### src/rtl/regfile_access_sequencer.sv
// -----------------------------------------------------------------------------
// regfile_access_sequencer
//
// Requester-side controller for a two-port register file whose port A is
// shared between the only write path and operand read A. Writebacks are held
// in a small FIFO and retired one per cycle whenever no operand read is granted.
// An operand read that matches a queued writeback address is stalled, so it
// always sees the newest value. Read data from the register file is captured
// into a registered response with valid/ready handshake.
//
// Ports:
//   clk_i, rst_i                   clock (rising edge), async active-high reset
//   req_valid_i/req_ready_o        operand read request handshake
//   req_addr_a_i/req_addr_b_i      operand register addresses
//   rsp_valid_o/rsp_ready_i        response handshake
//   rsp_data_a_o/rsp_data_b_o      registered operand values
//   wb_valid_i/wb_ready_o          writeback handshake
//   wb_addr_i/wb_data_i            writeback destination and value
//   wb_count_o                     number of queued writebacks
//   rf_address_a_o/rf_address_b_o  register file addresses
//   rf_write_data_o/rf_write_enable_o register file write path (port A)
//   rf_read_data_a_i/rf_read_data_b_i combinational register file read data
// -----------------------------------------------------------------------------
module regfile_access_sequencer #(
  parameter int DATA_WIDTH = 16,
  parameter int ADDR_WIDTH = 6,
  parameter int WB_DEPTH   = 4,
  localparam int CNT_W     = $clog2(WB_DEPTH + 1)
) (
  input  logic                  clk_i,
  input  logic                  rst_i,
  input  logic                  req_valid_i,
  output logic                  req_ready_o,
  input  logic [ADDR_WIDTH-1:0] req_addr_a_i,
  input  logic [ADDR_WIDTH-1:0] req_addr_b_i,
  output logic                  rsp_valid_o,
  input  logic                  rsp_ready_i,
  output logic [DATA_WIDTH-1:0] rsp_data_a_o,
  output logic [DATA_WIDTH-1:0] rsp_data_b_o,
  input  logic                  wb_valid_i,
  output logic                  wb_ready_o,
  input  logic [ADDR_WIDTH-1:0] wb_addr_i,
  input  logic [DATA_WIDTH-1:0] wb_data_i,
  output logic [CNT_W-1:0]      wb_count_o,
  output logic [ADDR_WIDTH-1:0] rf_address_a_o,
  output logic [ADDR_WIDTH-1:0] rf_address_b_o,
  output logic [DATA_WIDTH-1:0] rf_write_data_o,
  output logic                  rf_write_enable_o,
  input  logic [DATA_WIDTH-1:0] rf_read_data_a_i,
  input  logic [DATA_WIDTH-1:0] rf_read_data_b_i
);

  localparam int PTR_W = $clog2(WB_DEPTH);
  localparam logic [CNT_W-1:0] DEPTH_C  = CNT_W'(WB_DEPTH);
  localparam logic [PTR_W-1:0] LAST_PTR = PTR_W'(WB_DEPTH - 1);

  // Writeback queue storage and bookkeeping
  logic [ADDR_WIDTH-1:0] wb_addr_q [WB_DEPTH];
  logic [DATA_WIDTH-1:0] wb_data_q [WB_DEPTH];
  logic [WB_DEPTH-1:0]   wb_vld_q, wb_vld_d;
  logic [PTR_W-1:0]      wr_ptr_q, wr_ptr_d;
  logic [PTR_W-1:0]      rd_ptr_q, rd_ptr_d;
  logic [CNT_W-1:0]      count_q, count_d;

  // Response holding register
  logic                  rsp_valid_q, rsp_valid_d;
  logic [DATA_WIDTH-1:0] rsp_a_q, rsp_a_d;
  logic [DATA_WIDTH-1:0] rsp_b_q, rsp_b_d;

  logic hazard_s, not_full_s, non_empty_s, rsp_free_s;
  logic grant_s, push_s, pop_s;

  // Hazard: either operand address matches a queued (not just-pushed) entry.
  // Per-entry valid bits avoid modular pointer arithmetic for any depth.
  always_comb begin
    hazard_s = 1'b0;
    for (int i = 0; i < WB_DEPTH; i++) begin
      hazard_s = hazard_s | (wb_vld_q[i] &
                 ((wb_addr_q[i] == req_addr_a_i) | (wb_addr_q[i] == req_addr_b_i)));
    end
  end

  // Full/empty come from the registered count only, so a pop cannot make room
  // for a push in the same cycle.
  assign not_full_s  = (count_q < DEPTH_C);
  assign non_empty_s = (count_q != {CNT_W{1'b0}});
  assign rsp_free_s  = ~rsp_valid_q | rsp_ready_i;

  // A full queue blocks reads so the pending write drains first.
  assign req_ready_o = rsp_free_s & ~hazard_s & not_full_s;
  assign grant_s     = req_valid_i & req_ready_o;
  assign pop_s       = ~grant_s & non_empty_s;
  assign push_s      = wb_valid_i & not_full_s;

  // Port A arbitration: head-of-queue write whenever no read is granted.
  assign rf_address_a_o    = pop_s ? wb_addr_q[rd_ptr_q] : req_addr_a_i;
  assign rf_address_b_o    = req_addr_b_i;
  assign rf_write_data_o   = non_empty_s ? wb_data_q[rd_ptr_q] : {DATA_WIDTH{1'b0}};
  assign rf_write_enable_o = pop_s;

  assign wb_ready_o   = not_full_s;
  assign wb_count_o   = count_q;
  assign rsp_valid_o  = rsp_valid_q;
  assign rsp_data_a_o = rsp_a_q;
  assign rsp_data_b_o = rsp_b_q;

  // Next-state for queue pointers, valid bits, count and response register
  always_comb begin
    wr_ptr_d    = wr_ptr_q;
    rd_ptr_d    = rd_ptr_q;
    wb_vld_d    = wb_vld_q;
    count_d     = count_q;
    rsp_valid_d = rsp_valid_q;
    rsp_a_d     = rsp_a_q;
    rsp_b_d     = rsp_b_q;

    // Pop and push never target the same slot: pop needs non-empty, push
    // needs non-full, and the pointers only coincide when empty or full.
    if (pop_s) begin
      wb_vld_d[rd_ptr_q] = 1'b0;
      rd_ptr_d = (rd_ptr_q == LAST_PTR) ? {PTR_W{1'b0}} : rd_ptr_q + PTR_W'(1);
    end else begin
      rd_ptr_d = rd_ptr_q;
    end
    if (push_s) begin
      wb_vld_d[wr_ptr_q] = 1'b1;
      wr_ptr_d = (wr_ptr_q == LAST_PTR) ? {PTR_W{1'b0}} : wr_ptr_q + PTR_W'(1);
    end else begin
      wr_ptr_d = wr_ptr_q;
    end

    case ({push_s, pop_s})
      2'b10:   count_d = count_q + CNT_W'(1);
      2'b01:   count_d = count_q - CNT_W'(1);
      default: count_d = count_q;
    endcase

    // A new grant overrides the retire of the old response (streaming).
    if (grant_s) begin
      rsp_valid_d = 1'b1;
      rsp_a_d     = rf_read_data_a_i;
      rsp_b_d     = rf_read_data_b_i;
    end else if (rsp_ready_i) begin
      rsp_valid_d = 1'b0;
    end else begin
      rsp_valid_d = rsp_valid_q;
    end
  end

  // State registers; reset discards queued writebacks and any held response
  always_ff @(posedge clk_i or posedge rst_i) begin
    if (rst_i) begin
      wr_ptr_q    <= {PTR_W{1'b0}};
      rd_ptr_q    <= {PTR_W{1'b0}};
      wb_vld_q    <= {WB_DEPTH{1'b0}};
      count_q     <= {CNT_W{1'b0}};
      rsp_valid_q <= 1'b0;
      rsp_a_q     <= {DATA_WIDTH{1'b0}};
      rsp_b_q     <= {DATA_WIDTH{1'b0}};
    end else begin
      wr_ptr_q    <= wr_ptr_d;
      rd_ptr_q    <= rd_ptr_d;
      wb_vld_q    <= wb_vld_d;
      count_q     <= count_d;
      rsp_valid_q <= rsp_valid_d;
      rsp_a_q     <= rsp_a_d;
      rsp_b_q     <= rsp_b_d;
    end
  end

  // Queue payload storage, written at the tail on push
  always_ff @(posedge clk_i or posedge rst_i) begin
    if (rst_i) begin
      for (int i = 0; i < WB_DEPTH; i++) begin
        wb_addr_q[i] <= {ADDR_WIDTH{1'b0}};
        wb_data_q[i] <= {DATA_WIDTH{1'b0}};
      end
    end else if (push_s) begin
      wb_addr_q[wr_ptr_q] <= wb_addr_i;
      wb_data_q[wr_ptr_q] <= wb_data_i;
    end
  end

endmodule

### config.mk
export PLATFORM = ihp-sg13g2
export DESIGN_NAME = regfile_access_sequencer
export DESIGN_NICKNAME = d
export VERILOG_FILES = /design/src/rtl/regfile_access_sequencer.sv
export SDC_FILE = /design/constraint.sdc
export NUM_CORES = 1
export LEC_CHECK = 0
export ABC_AREA = 1
export BUFFER_PORTS_ARGS = -buffer_cell sg13g2_buf_2
export CAP_MARGIN = 20
export CORE_UTILIZATION = 34
export CTS_BUF_LIST = sg13g2_buf_4 sg13g2_buf_8 sg13g2_buf_16
export CTS_CLUSTER_SIZE = 6
export DETAILED_ROUTE_END_ITERATION = 16
export GPL_ROUTABILITY_DRIVEN = 0
export GPL_TIMING_DRIVEN = 0
export PLACE_DENSITY = 0.62
export SYNTH_ARGS = -nofsm -noshare
export SYNTH_HDL_FRONTEND = slang
export SYNTH_SLANG_ARGS = --single-unit
export TNS_END_PERCENT = 1
### constraint.sdc
create_clock -name clk_i -period 3.4 [get_ports clk_i]
set_input_delay 0.17 -clock clk_i [delete_from_list [all_inputs] [get_ports clk_i]]
set_output_delay 0.17 -clock clk_i [all_outputs]
set_load 0.05 [all_outputs]
Word-level counts from Yosys, hierarchy flattened
Cells that the tools add are included.
{"block": "totals", "register_bits": 132, "input_bits": 71, "elab_cells": 95}
{"block": "classes", "n_addsub": 4, "order_cmp": 8, "eq_ne": 12, "muxes": 25, "n_bitwise": 25, "reduce_logical": 6}
{"op": "$bwmux W64", "count": 1}
{"op": "$mux W16", "count": 4}
{"op": "$eq A6 B6 Y1", "count": 8}
{"op": "$bmux W16 S2", "count": 1}
{"op": "$demux W16 S2", "count": 1}
{"op": "$bwmux W24", "count": 1}
{"op": "$mux W6", "count": 4}
{"op": "$bmux W6 S2", "count": 1}
{"op": "$demux W6 S2", "count": 1}
{"op": "$and A1 B1 Y1", "count": 9}
{"op": "$mux W4", "count": 2}
{"op": "$or A1 B1 Y1", "count": 8}
{"op": "$eq A2 B2 Y1 const B", "count": 3}
{"op": "$ge A3 B3 Y1 const B", "count": 2}
{"op": "$lt A2 B3 Y1 const B", "count": 2}
{"op": "$not A2 Y3", "count": 2}
{"op": "$pmux W3 S2", "count": 1}
{"op": "$add A2 B1 Y2 const B", "count": 2}
{"op": "$and A4 B4 Y4", "count": 1}
{"op": "$demux W1 S2", "count": 2}
{"op": "$ge A2 B1 Y1 const B", "count": 2}
{"op": "$mux W1", "count": 4}
{"op": "$mux W2", "count": 2}
{"op": "$not A4 Y4", "count": 1}
{"op": "10 further kinds", "count": 15}

Depth between registers and ports, before layout
Gate-level depths: netlist of run 1.
{"block": "depth", "ltp_word": 15, "mapped_depth": 18, "mapped_depth_nobuf": 17}

Worst setup path before layout of run 1
No wires, ideal clock.
{"block": "synth_path", "kind": "register -> output", "from": "reg count_q[2], in the netlist wb_count_o[2]", "to": "out rf_address_a_o[0]", "arrival_ns": 1.680, "required_time_ns": 3.230, "setup_slack_ns": 1.550, "stages_incl_launch_ff": 9, "path_buffers": 1, "cell_sequence": "dfrbpq_1 inv_1 o21ai_1 a21oi_1 nand3_1 buf_8 nand2_2 inv_1 o21ai_1"}
{"block": "synth_via", "elab_chain_len": 6}
{"item": "start, declared", "line": "63", "source": "logic [CNT_W-1:0] count_q, count_d;"}
{"item": "start signal, assigned", "line": "156", "source": "count_q <= {CNT_W{1'b0}};"}
{"item": "start signal, assigned", "line": "164", "source": "count_q <= count_d;"}
{"item": "$lt A3 B3 Y1", "line": "85", "source": "assign not_full_s = (count_q < DEPTH_C);"}
{"item": "named net wb_ready_o", "line": "41", "source": "output logic wb_ready_o,"}
{"item": "$and A1 B1 Y1", "line": "90", "source": "assign req_ready_o = rsp_free_s & ~hazard_s & not_full_s;"}
{"item": "$and A1 B1 Y1", "line": "91", "source": "assign grant_s = req_valid_i & req_ready_o;"}
{"item": "$not A1 Y1", "line": "92", "source": "assign pop_s = ~grant_s & non_empty_s;"}
{"item": "$and A1 B1 Y1", "line": "92"}
{"item": "named net rf_write_enable_o", "line": "48", "source": "output logic rf_write_enable_o,"}
{"item": "$mux W6", "line": "96", "source": "assign rf_address_a_o = pop_s ? wb_addr_q[rd_ptr_q] : req_addr_a_i;"}
{"item": "end, declared", "line": "45", "source": "output logic [ADDR_WIDTH-1:0] rf_address_a_o,"}
The timed path passes the listed nets, and every way through them passes these cells.

Final worst setup path of run 1
{"block": "layout_path", "from": "reg wb_addr_q[18] (netlist name)", "to": "out rf_address_a_o[1]"}
{"block": "layout_via", "elab_chain_len": 13}
{"item": "start, declared", "line": "58", "source": "logic [ADDR_WIDTH-1:0] wb_addr_q [WB_DEPTH];"}
{"item": "start signal, assigned by index", "line": "175", "source": "wb_addr_q[i] <= {ADDR_WIDTH{1'b0}};"}
{"item": "start signal, assigned by index", "line": "179", "source": "wb_addr_q[wr_ptr_q] <= wb_addr_i;"}
{"item": "$eq A6 B6 Y1", "line": "79", "source": "((wb_addr_q[i] == req_addr_a_i) | (wb_addr_q[i] == req_addr_b_i)));"}
{"item": "$or A1 B1 Y1 *", "line": "79"}
{"item": "$and A1 B1 Y1 *", "line": "78", "source": "hazard_s = hazard_s | (wb_vld_q[i] &"}
{"item": "$or A1 B1 Y1 * (3 in a row)", "line": "78"}
{"item": "$not A1 Y1 *", "line": "90"}
{"item": "$and A1 B1 Y1 * (2 in a row)", "line": "90"}
{"item": "$and A1 B1 Y1 *", "line": "91"}
{"item": "$not A1 Y1 *", "line": "92"}
{"item": "$and A1 B1 Y1 *", "line": "92"}
{"item": "$mux W6 *", "line": "96"}
Every way passes the cells marked *; elsewhere a longest branch is shown, timed or not.

==> out/results.md, run 1 <==
Timing
- 0.737 ns — Slew @ Worst Pin
- 0.393 GHz — highest attainable clock frequency
- no — setup repair after global routing missed its margin
- 0 — final setup violating endpoints
- 0.748 — share of the clock period used by the worst path after layout
- 0.856 ns — worst setup slack after layout
- 2.54 ns — Period minus WS final
- 0 — Slew Viols, Final
- 0 ns — TNS Setup
- 0.0227 ns — Post-Route Hold Slack
- 0.706 — headroom to the max-slew limit
- 1 — max-fanout violation count
- 0 — number of hold-slack violations in the final timing report
- 0.0148 ns — clk_skew

Final layout
- 15200 um2 — total non-filler cell area in the finished layout
- 0.218 — proportion of layout cells with a drive suffix above 1
- 0.456 — share of the core filled with cells
- 6470 um2 — FF+latch area
- 1020 — number of nets at the end of the flow
- 31.6% — synthesis-to-layout area growth
- 0 — antenna cell count
- 2009 — fill cell count
- 4350 um2 — total area of multi-input combinational cells
- 951 — final instance count without filler cells

CTS
- 0.37 ns — Clk Latency, worst-skew pair
- 49 — CTS Buf Count
- 5 — Max H-tree Level
- 132 — CTS sink cnt
- 0.02 ns — CTS clk-pin slew, worst paths
- 3 — CTS Buffer Depth
- 0 — count of buffers added by post-CTS timing repair for setup
- sg13g2_buf_8 — CTS root buf
- done — clock tree from TritonCTS

Run status
- fanout limit — violations in the final reports
- finished, violations left — run status

Logic synthesis
- 26 — Yosys cell types
- 132 — Synth Register Bits
- 678 — Cells after Synth
- 17.1 um2 — post-synthesis average cell area
- 0.559 — share of the yosys chip area belonging to registers
- 1 — Synthesis Warnings
- 749 — net count after synthesis
- 11600 um2 — Syn Std Cell Area

Global routing
- 17 — pin count of the biggest net entering global routing
- 42.2 mm — global-route wire length before repair
- 0 — total congestion overflow after global routing
- 0.0780 — aggregate global-route resource usage
- 0 — antenna violations before repair
- 5893 — vias in the first global route

Pwr
- 0.245 — Clk network pwr share
- 6780 uV — Peak supply drop
- 8.03 mW — total power draw
- 528 nW/um2 — power density over the cells
- 0.326 — switch share
- 2.61 mW — switching power
- 5.41 mW — total internal power
- 1240 nW — leakage power
- 0.429 — sequential share of power
- 0.326 — combinational group share of total power

Die
- 0 — total number of tap cells
- 138 — number of top-level pins
- 219 um — die extent in y
- 0.347 — initial core utilization
- 48 — row cnt
- 48200 um2 — Die Area
- 219 um — Die Wd
- 33400 um2 — core region area

Hold path
- 2 — worst hold path depth
- rf_read_data_a_i[2] — worst min-delay path startpoint
- in -> reg — worst min-delay path class
- rsp_data_a_o[2]$_DFFE_PP0P_ — Min-Delay Endpoint

Setup path
- flip-flop — Startpoint Class
- 2.37 ns — data arrival time of the worst path
- 8 — worst-path maximum fanout
- xnor2_1, nand2_1, nor2_1, nand2_1, nand2_2, nand2_2, nor2b_2, nand3_1, buf_8, buf_1, nand2_2, buf_2, buf_1, a21o_1, o21ai_1, buf_2 — cells along the critical path
- sg13g2_nand2_2 — cell seen most often among critical-path stages
- reg -> out — classification of the worst setup path
- wb_vld_q[0]$_DFF_PP0_ — Worst R2R End
- sg13g2_dfrbpq_1 — critical-path cell with the highest stage delay
- 1.50 ns — register-to-register setup slack
- 3.23 ns — worst path required time
- 15 — number of cell instances on the worst register-to-register path
- 0.25 ns — largest stage delay on the critical path
- wb_addr_q[18]$_DFFE_PP0P_ — launching point of the worst reg2reg path
- output pin — critical path capture point type

Routing
- 291 — initial DRC count
- 5588 — routed via count
- 5 — TritonRoute pass-1 iters
- 5.88 — Vias per Instance
- 0 — DR DRC count
- 29.7 um — per-cell routed wire length
- 0 — remaining antenna violation count after routing
- 28.2 mm — wire length after detailed routing

Placed design
- 866 — Placed Cells incl. Taps
- 13200 um2 — area post-placement
- 21.3 mm — Final HPWL DP
- 1.23 ns — setup slack at placement
- 132 — buffers added on ports

Flow run
- 0 — total of max-cap violations

==> per-layer routing <==
layer   vias up  track usage  routed length [um]
Metal1     2922            -                   -
Metal2     2565        0.190               14800
Metal3       99        0.126               12700
Metal4        2      0.00329                 761
Metal5        -            0                   9
==> repair_timing <==
action                    4_1_cts  5_1_grt
hold endpoints to repair       32        0
gates resized for setup         0        0
hold buffers                   32        0
==> cell usage in the layout (no fill, tap or decap), drive strengths merged, types with 6 or more instances in the layout <==
| cell type | netlist | routed |
|---|---|---|
| buf | 46 | 283 |
| nand3 | 14 | 14 |
| mux2 | 32 | 32 |
| xor2 | 11 | 11 |
| a21oi | 19 | 19 |
| o21ai | 106 | 106 |
| dfrbpq | 132 | 132 |
| nor2b | 8 | 8 |
| nor2 | 27 | 27 |
| nand2 | 144 | 144 |
| xnor2 | 22 | 22 |
| inv | 55 | 59 |
| a21o | 6 | 6 |
| nor3 | 6 | 6 |
| dlygate4sd3 | 0 | 32 |
| a22oi | 44 | 44 |
==> critical path: cells and delay by family, from the launching register on <==
| family | cells | cell delay [ns] |
|---|---|---|
| AOI/OAI and AO/OA | 2 | 0.23 |
| xor gates and xnor gates | 1 | 0.12 |
| buffers and inverters | 5 | 0.76 |
| DFF | 1 | 0.25 |
| and+or+nand+nor | 8 | 0.64 |
==> state kept, by name, indices dropped and copies added (netlist names) <==
name,count
rsp_data_a_o,16
wr_ptr_q,2
rsp_valid_o,1
wb_data_q,64
wb_count_o,3
rd_ptr_q,2
rsp_data_b_o,16
wb_addr_q,24
wb_vld_q,4
==> power groups by stage <==
| stage | Combinational [mW] | Clock, mW | Sequential [mW] |
|---|---|---|---|
| floorplan | 1.45 | 0 | 3.73 |
| global placement | 2.50 | 0 | 3.47 |
| detailed placement | 2.61 | 0 | 3.46 |
| CTS | 2.64 | 1.98 | 3.45 |
| global route | 2.84 | 2.06 | 3.51 |
| finish | 2.62 | 1.96 | 3.45 |
==> cell usage after synthesis <==
| cell type | n | area share |
|---|---|---|
| sg13g2_nand2_1 | 135 | 0.085 |
| sg13g2_dfrbpq_1 | 132 | 0.56 |
| sg13g2_o21ai_1 | 106 | 0.083 |
| sg13g2_inv_1 | 51 | 0.024 |
| sg13g2_a22oi_1 | 44 | 0.041 |
| sg13g2_buf_1 | 36 | 0.023 |
| sg13g2_mux2_1 | 32 | 0.050 |
| sg13g2_nor2_1 | 26 | 0.016 |
| sg13g2_xnor2_1 | 22 | 0.028 |
| sg13g2_a21oi_1 | 19 | 0.015 |
| sg13g2_nand3_1 | 14 | 0.011 |
| sg13g2_xor2_1 | 11 | 0.014 |
| sg13g2_nand2_2 | 9 | 0.0085 |
| sg13g2_nor2b_1 | 7 | 0.0055 |
| sg13g2_a21o_1 | 6 | 0.0066 |
| sg13g2_buf_8 | 6 | 0.012 |
| sg13g2_nor3_1 | 5 | 0.0039 |
| sg13g2_buf_2 | 4 | 0.0031 |
| sg13g2_nand2b_1 | 4 | 0.0031 |
| sg13g2_inv_2 | 2 | 0.0013 |
| sg13g2_inv_4 | 2 | 0.0019 |
| sg13g2_and2_1 | 1 | 0.00078 |
| sg13g2_nand4_1 | 1 | 0.00094 |
| sg13g2_nor2_2 | 1 | 0.00094 |
| sg13g2_nor2b_2 | 1 | 0.0011 |
| sg13g2_nor3_2 | 1 | 0.0014 |
==> layout make-up <==
| class | instances | area share |
|---|---|---|
| timing repair buffer | 220 | 0.140 |
| multi-input combinational | 445 | 0.286 |
| inverter | 55 | 0.0206 |
| buffer | 46 | 0.0289 |
| clock inverter | 4 | 0.00143 |
| sequential | 132 | 0.425 |
| clock buffer | 49 | 0.0988 |
==> worst max path at each step <==
stage | from | to | slack, ns | cells past startpoint
global route | wb_addr_q[6]$_DFFE_PP0P_ | rf_address_a_o[0] | 0.64 | 18
finish | wb_addr_q[18]$_DFFE_PP0P_ | rf_address_a_o[1] | 0.86 | 16
global placement | rst_i | wb_data_q[45]$_DFFE_PP0P_ | -0.19 | 2
CTS | wb_addr_q[8]$_DFFE_PP0P_ | rf_address_a_o[2] | 0.82 | 17
floorplan | rst_i | rd_ptr_q[0]$_DFFE_PP0P_ | 0.77 | 1
detailed placement | wb_addr_q[8]$_DFFE_PP0P_ | rf_address_a_o[2] | 1.23 | 17
==> logic make-up after synthesis <==
group                  Yosys count  share of synthesized area
AND/OR/NAND/NOR                205                      0.138
AO/OA/AOI/OAI                  175                      0.146
flip-flops                     132                      0.559
buffers and inverters          101                     0.0651
XOR/XNOR                        33                     0.0414
multiplexers                    32                     0.0502
Note: power is estimated with default switching activity, not from simulation.
==> run 2, diff against run 1 <==
clock period = 2.43 ns   (was 3.4 ns; I/O delays follow)
==> run 2 against run 1 <==
The flow still finishes with violations (fanout limit). Critical path depth up 1. Power up 41%. Sequential cell count unchanged. Critical path type unchanged. Highest routed layer unchanged.
==> out/results.md, run 2 (same netlist as run 1, synthesis figures left out) <==
Die
- 0.347 — initial core utilization, unchanged
- 219 um — Die Wd, unchanged
- 48200 um2 — Die Area, unchanged
- 138 — number of top-level pins, unchanged
- 219 um — die extent in y, unchanged
- 48 — row cnt, unchanged
- 0 — total number of tap cells, unchanged
- 33400 um2 — core region area, unchanged

Routing
- 30.1 um — per-cell routed wire length, +1.3%
- 340 — initial DRC count, +17%
- 0 — DR DRC count, unchanged
- 5849 — routed via count, +4.7%
- 12.6 mm — detailed-routed wire length on Metal3, -0.40%
- Metal5 — top metal layer carrying routed signals
- 0 — remaining antenna violation count after routing, unchanged
- 5 — TritonRoute pass-1 iters, unchanged
- 6.01 — Vias per Instance, +2.3%
- 15.5 mm — sum of routed wire segments on Metal2, +5.0%
- 1.06 mm — Metal4 wire len, +39%
- 29.3 mm — wire length after detailed routing, +3.6%

Timing
- 0.0137 ns — Post-Route Hold Slack, -0.00902 ns
- 0 — number of hold-slack violations in the final timing report, unchanged
- 0.728 — headroom to the max-slew limit, +0.0223
- 1 — max-fanout violation count, unchanged
- 0.682 ns — Slew @ Worst Pin, -0.0559 ns
- 0.924 — share of the clock period used by the worst path after layout
- 0.445 GHz — highest attainable clock frequency
- 0 — Slew Viols, Final, unchanged
- 0.00542 ns — clk_skew, -0.00938 ns
- 0 — final setup violating endpoints, unchanged
- 2.25 ns — Period minus WS final

Global routing
- 44.4 mm — global-route wire length before repair, +5.2%
- 17 — pin count of the biggest net entering global routing, unchanged
- 6058 — vias in the first global route, +2.8%
- 0 — antenna violations before repair, unchanged
- 0 — total congestion overflow after global routing, unchanged
- 0.0816 — aggregate global-route resource usage, +0.00360

Final layout
- 34.8% — synthesis-to-layout area growth
- 4360 um2 — total area of multi-input combinational cells, +0.21%
- 973 — final instance count without filler cells, +2.3%
- wb_data_q — register name with the most flops
- 1975 — fill cell count, -1.7%
- 64 — Largest register FFs, unchanged
- wb_data_q: 64 flops, wb_addr_q: 24 flops — registers with the highest flip-flop counts
- sg13g2_buf_2 — most common library cell in the layout ignoring fill and taps
- 1042 — number of nets at the end of the flow, +2.2%
- 6480 um2 — FF+latch area, +0.22%
- 0.467 — share of the core filled with cells, +0.0112
- sg13g2_buf_2, sg13g2_nand2_1, sg13g2_dfrbpq_1 — most frequent cells in the layout
- 0 — antenna cell count, unchanged
- 0.226 — proportion of layout cells with a drive suffix above 1, +0.00844

Pwr
- 7.62 mW — total internal power, +41%
- 0.327 — switch share, +0.00181
- 16700 uV — Peak supply drop, +150%
- 1230 nW — leakage power, -1.3%
- 0.243 — Clk network pwr share, -0.002
- 0.428 — sequential share of power, about the same
- 3.71 mW — switching power, +42%
- 0.329 — combinational group share of total power, +0.003
- 11.3 mW — total power draw, +41%
- 727 nW/um2 — power density over the cells, +38%

CTS
- done — clock tree from TritonCTS
- 0.03 ns — CTS clk-pin slew, worst paths, about the same
- 3 — CTS Buffer Depth, unchanged
- sg13g2_buf_8 — CTS root buf
- 132 — CTS sink cnt, unchanged
- 49 — CTS Buf Count, unchanged
- 0.37 ns — Clk Latency, worst-skew pair, about the same
- 5 — Max H-tree Level, unchanged

Setup path
- sg13g2_nand2_1 — cell seen most often among critical-path stages
- reg -> out — classification of the worst setup path
- 2.12 ns — data arrival time of the worst path, -0.25 ns
- 0.26 ns — largest stage delay on the critical path, about the same
- 16 — number of cell instances on the worst register-to-register path, +1
- xnor2_1, nand2_1, nor2_1, nand2_1, nand2_1, nand2_2, nand2_1, nor2b_2, nand3_1, buf_8, buf_4, nand2_2, buf_2, buf_2, a21o_1, o21ai_1, buf_4 — cells along the critical path
- 2.31 ns — worst path required time, -0.92 ns
- output pin — critical path capture point type
- flip-flop — Startpoint Class
- 8 — worst-path maximum fanout, unchanged
- sg13g2_dfrbpq_1 — critical-path cell with the highest stage delay

Flow run
- 0 — total of max-cap violations, unchanged

Hold path
- 3 — worst hold path depth, +1
- in -> reg — worst min-delay path class

Run status
- finished, violations left — run status
- fanout limit — violations in the final reports

Placed design
- 132 — buffers added on ports, unchanged
- 866 — Placed Cells incl. Taps, unchanged
- 21.7 mm — Final HPWL DP, +2.1%

-- run 2: changes by cell type in the layout (fill, tap and decap cells not counted), moves of 2 or more --
cell | before | now
sg13g2_dlygate4sd3_1 | 32 | 51
sg13g2_dfrbpq_2 | 0 | 8
sg13g2_dfrbpq_1 | 132 | 124
sg13g2_buf_4 | 0 | 2
-- run 2: worst paths after layout --
kind,startpoint,end,slack (ns)
worst max-delay path,wb_addr_q[12]$_DFFE_PP0P_,rf_address_a_o[0],0.18
worst min-delay path,wb_data_i[2],wb_data_q[34]$_DFFE_PP0P_,0.01
worst max register to register,wb_addr_q[17]$_DFFE_PP0P_,rsp_data_b_o[3]$_DFFE_PP0P_,0.73
worst min register to register,wb_data_q[28]$_DFFE_PP0P_,wb_data_q[28]$_DFFE_PP0P_,0.29
max in group asynchronous,rst_i,wb_addr_q[17]$_DFFE_PP0P_,1.51
min in group asynchronous,rst_i,wb_data_q[57]$_DFFE_PP0P_,0.33
-- run 2: layout make-up --
class	instances	share of cell area
clock buffers	49	0.0965
clock inverters	4	0.00140
repair buffers	242	0.159
multi-input cells	445	0.279
plain buffers	46	0.0282
inverters	55	0.0202
flip-flops and latches	132	0.416
-- run 2: what timing repair did --
action,4_1_cts,5_1_grt
setup buffers,0,3
cloned,0,0
endpoints found under the hold margin,98,0
endpoints found under the setup margin,5,6
pin swaps,0,2
gates resized for setup,2,12
hold buffers,51,0
-- run 2: power groups by stage --
stage / logic [mW] / clock network [mW] / registers [mW]
after global placement: 3.50 / 0 / 4.85
after global routing: 4.04 / 2.89 / 4.94
after CTS: 3.72 / 2.78 / 4.84
after detailed placement: 3.65 / 0 / 4.86
final: 3.73 / 2.75 / 4.86
after floorplan: 2.03 / 0 / 5.20
-- run 2: worst max-delay path: cells and delay by family, from the launching register on --
family / cells / cell delay [ns]
flops: 1 / 0.26
simple gates: 9 / 0.53
compound gates: 2 / 0.21
xor+xnor: 1 / 0.13
buf+inv: 5 / 0.61
-- run 2: per-stage QoR --
| step | setup TNS (ns) | setup WS (ns) | cell area, um2 |
|---|---|---|---|
| after floorplan | 0 | 0.628 | 11600 |
| after global placement | 0 | 0.353 | 12800 |
| after detailed placement | 0 | 0.297 | 13200 |
| after CTS | 0 | 0.0368 | 15500 |
| after global routing | -0.00704 | -0.00704 | 15600 |
| final | 0 | 0.184 | 15600 |
-- run 2: per-layer routing --
layer / GRT usage / vias up
Metal4: 0.00156 / 5
Metal3: 0.128 / 156
Metal1: - / 2957
Metal5: 0 / -
Metal2: 0.205 / 2731
==> run 3, diff against run 2 <==
REMOVE_ABC_BUFFERS = 1   (was default)
==> run 3 against run 2 <==
The flow still finishes with violations (fanout limit). Largest power group unchanged. Via count is 3.7% lower. Power shrank 0.77%. Design area down 1.3%. Sequential cell count unchanged. Clock skew increased by 0.011 ns. Global-route usage is 0.53 points lower. Non-clock buffer count down 20. Maximum frequency down 0.67%. Clock power barely moved. Setup slack got worse by 0.015 ns. Clock-buffer cell count is the same. Sequential share of layout area up 0.56 points.
==> out/results.md, run 3 (same netlist as run 1, synthesis figures left out) <==
Routing
- 209 — initial DRC count, -39%
- 28.8 um — per-cell routed wire length, -4.1%
- 0 — DR DRC count, unchanged
- 4 — TritonRoute pass-1 iters, -1
- 5633 — routed via count, -3.7%
- 0 — remaining antenna violation count after routing, unchanged
- 5.91 — Vias per Instance, -1.7%
- 27.5 mm — wire length after detailed routing, -6.0%

CTS
- 0.02 ns — CTS clk-pin slew, worst paths, about the same
- done — clock tree from TritonCTS
- 132 — CTS sink cnt, unchanged
- sg13g2_buf_8 — CTS root buf
- 0.37 ns — Clk Latency, worst-skew pair, about the same
- 5 — Max H-tree Level, unchanged
- 3 — CTS Buffer Depth, unchanged
- 49 — CTS Buf Count, unchanged

Global routing
- 41.9 mm — global-route wire length before repair, -5.6%
- 17 — pin count of the biggest net entering global routing, unchanged
- 0.0764 — aggregate global-route resource usage, -0.00525
- 0 — antenna violations before repair, unchanged
- 0 — total congestion overflow after global routing, unchanged
- 5865 — vias in the first global route, -3.2%

Placed design
- -0.00988 ns — setup slack at placement, -0.306 ns
- 847 — Placed Cells incl. Taps, -2.2%
- 137 — buffers added on ports, +3.8%
- 20.3 mm — Final HPWL DP, -6.6%
- 12900 um2 — area post-placement, -1.8%

Timing
- yes — setup repair after global routing missed its margin
- 0.396 ns — Slew @ Worst Pin, -0.285 ns
- 0 — Slew Viols, Final, unchanged
- 0.842 — headroom to the max-slew limit, +0.114
- 0.168 ns — worst setup slack after layout, -0.0152 ns
- 0 — number of hold-slack violations in the final timing report, unchanged
- 0.0161 ns — Post-Route Hold Slack, +0.00248 ns
- 0.442 GHz — highest attainable clock frequency, -0.67%
- 0.0169 ns — clk_skew, +0.0115 ns
- 1 — max-fanout violation count, unchanged
- 0 ns — TNS Setup, unchanged
- 0.931 — share of the clock period used by the worst path after layout, +0.00624
- 2.26 ns — Period minus WS final, +0.0152 ns
- 0 — final setup violating endpoints, unchanged

Final layout
- 64 — Largest register FFs, unchanged
- 6480 um2 — FF+latch area, about the same
- 0 — antenna cell count, unchanged
- wb_data_q — register name with the most flops
- 33.0% — synthesis-to-layout area growth
- 953 — final instance count without filler cells, -2.1%
- 0.225 — proportion of layout cells with a drive suffix above 1, -0.00155
- 15400 um2 — total non-filler cell area in the finished layout, -1.3%
- 1984 — fill cell count, +0.46%
- sg13g2_buf_2, sg13g2_nand2_1, sg13g2_dfrbpq_1 — most frequent cells in the layout
- 0.461 — share of the core filled with cells, -0.00631
- sg13g2_buf_2 — most common library cell in the layout ignoring fill and taps
- wb_data_q: 64 flops, wb_addr_q: 24 flops — registers with the highest flip-flop counts
- 4350 um2 — total area of multi-input combinational cells, -0.21%
- 1022 — number of nets at the end of the flow, -1.9%

Pwr
- 731 nW/um2 — power density over the cells, +0.58%
- 1240 nW — leakage power, +0.95%
- 11500 uV — Peak supply drop, -31%
- 11.3 mW — total power draw, -0.77%

Setup path
- flip-flop — Startpoint Class
- xnor2_1, nand2_1, nor2_1, nand2_1, nand2_2, nand2_2, nor2b_2, nand3_1, buf_4, buf_4, buf_4, nand2_2, buf_1, a21o_1, o21ai_1, buf_2 — cells along the critical path
- 2.14 ns — data arrival time of the worst path, +0.02 ns
- output pin — critical path capture point type
- 0.24 ns — largest stage delay on the critical path, -0.02 ns
- 5 — count of buffering cells on the critical path with inverters included, unchanged
- 8 — worst-path maximum fanout, unchanged
- buffers and inverters — Crit path max-delay family
- reg -> out — classification of the worst setup path
- 2.31 ns — worst path required time, about the same
- sg13g2_dfrbpq_1 — critical-path cell with the highest stage delay

Flow run
- 0 — total of max-cap violations, unchanged

Die
- 48200 um2 — Die Area, unchanged
- 219 um — Die Wd, unchanged
- 48 — row cnt, unchanged
- 0 — total number of tap cells, unchanged
- 219 um — die extent in y, unchanged
- 33400 um2 — core region area, unchanged
- 0.347 — initial core utilization, unchanged
- 138 — number of top-level pins, unchanged

Run status
- finished, violations left — run status
- fanout limit — violations in the final reports

Hold path
- in -> reg — worst min-delay path class

## run 3: changes by cell type in the layout (fill, tap and decap cells not counted), sizes merged
| cell | change |
|---|---|
| dlygate4sd3 | +2 |
| buf | -22 |
## run 3: what timing repair did
action                                  in CTS  in global routing
gates resized for setup                      8                 10
hold endpoints to repair                   100                  4
hold buffers                                52                  1
endpoints found under the setup margin       7                  6
setup buffers                                0                  0
pin swaps                                    1                  1
## run 3: area by class of cell
type	instances	share of cell area
flip-flops and latches	132	0.421
multi-input cells	445	0.283
repair buffers	268	0.176
clock buffers	49	0.0978
inverters	55	0.0208
clock inverters	4	0.00142
## run 3: power by group
part           switching (mW)  internal (mW)  total, mW
Sequential              0.456           4.37       4.83
Combinational            2.40           1.26       3.66
Clock                   0.807           1.95       2.76
Total                    3.66           7.59       11.3
## run 3: worst reg2reg max path: cells and delay by family (launching register included)
family / cells / stage delay, ns
and+or+nand+nor: 12 / 0.81
DFF: 1 / 0.24
buffers and inverters: 5 / 0.59
xor gates and xnor gates: 1 / 0.12
## run 3: worst paths after layout
kind	start	depth (start not counted)	slack [ns]	to
worst min-delay path	wb_addr_i[1]	3	0.02	wb_addr_q[7]$_DFFE_PP0P_
max in group asynchronous	rst_i	5	1.48	wb_data_q[16]$_DFFE_PP0P_
worst max register to register	wb_addr_q[19]$_DFFE_PP0P_	18	0.57	wb_count_o[1]$_DFFE_PP0P_
worst min register to register	wb_data_q[28]$_DFFE_PP0P_	2	0.29	wb_data_q[28]$_DFFE_PP0P_
min in group asynchronous	rst_i	3	0.28	wb_count_o[2]$_DFFE_PP0P_
worst max-delay path	wb_addr_q[19]$_DFFE_PP0P_	16	0.17	rf_address_a_o[4]
## run 3: per-layer routing
metal	global-route usage	up-vias	wire, um
Metal5	0	-	3
Metal3	0.120	99	12000
Metal1	-	2925	-
Metal4	0.000458	2	376
Metal2	0.192	2607	15100
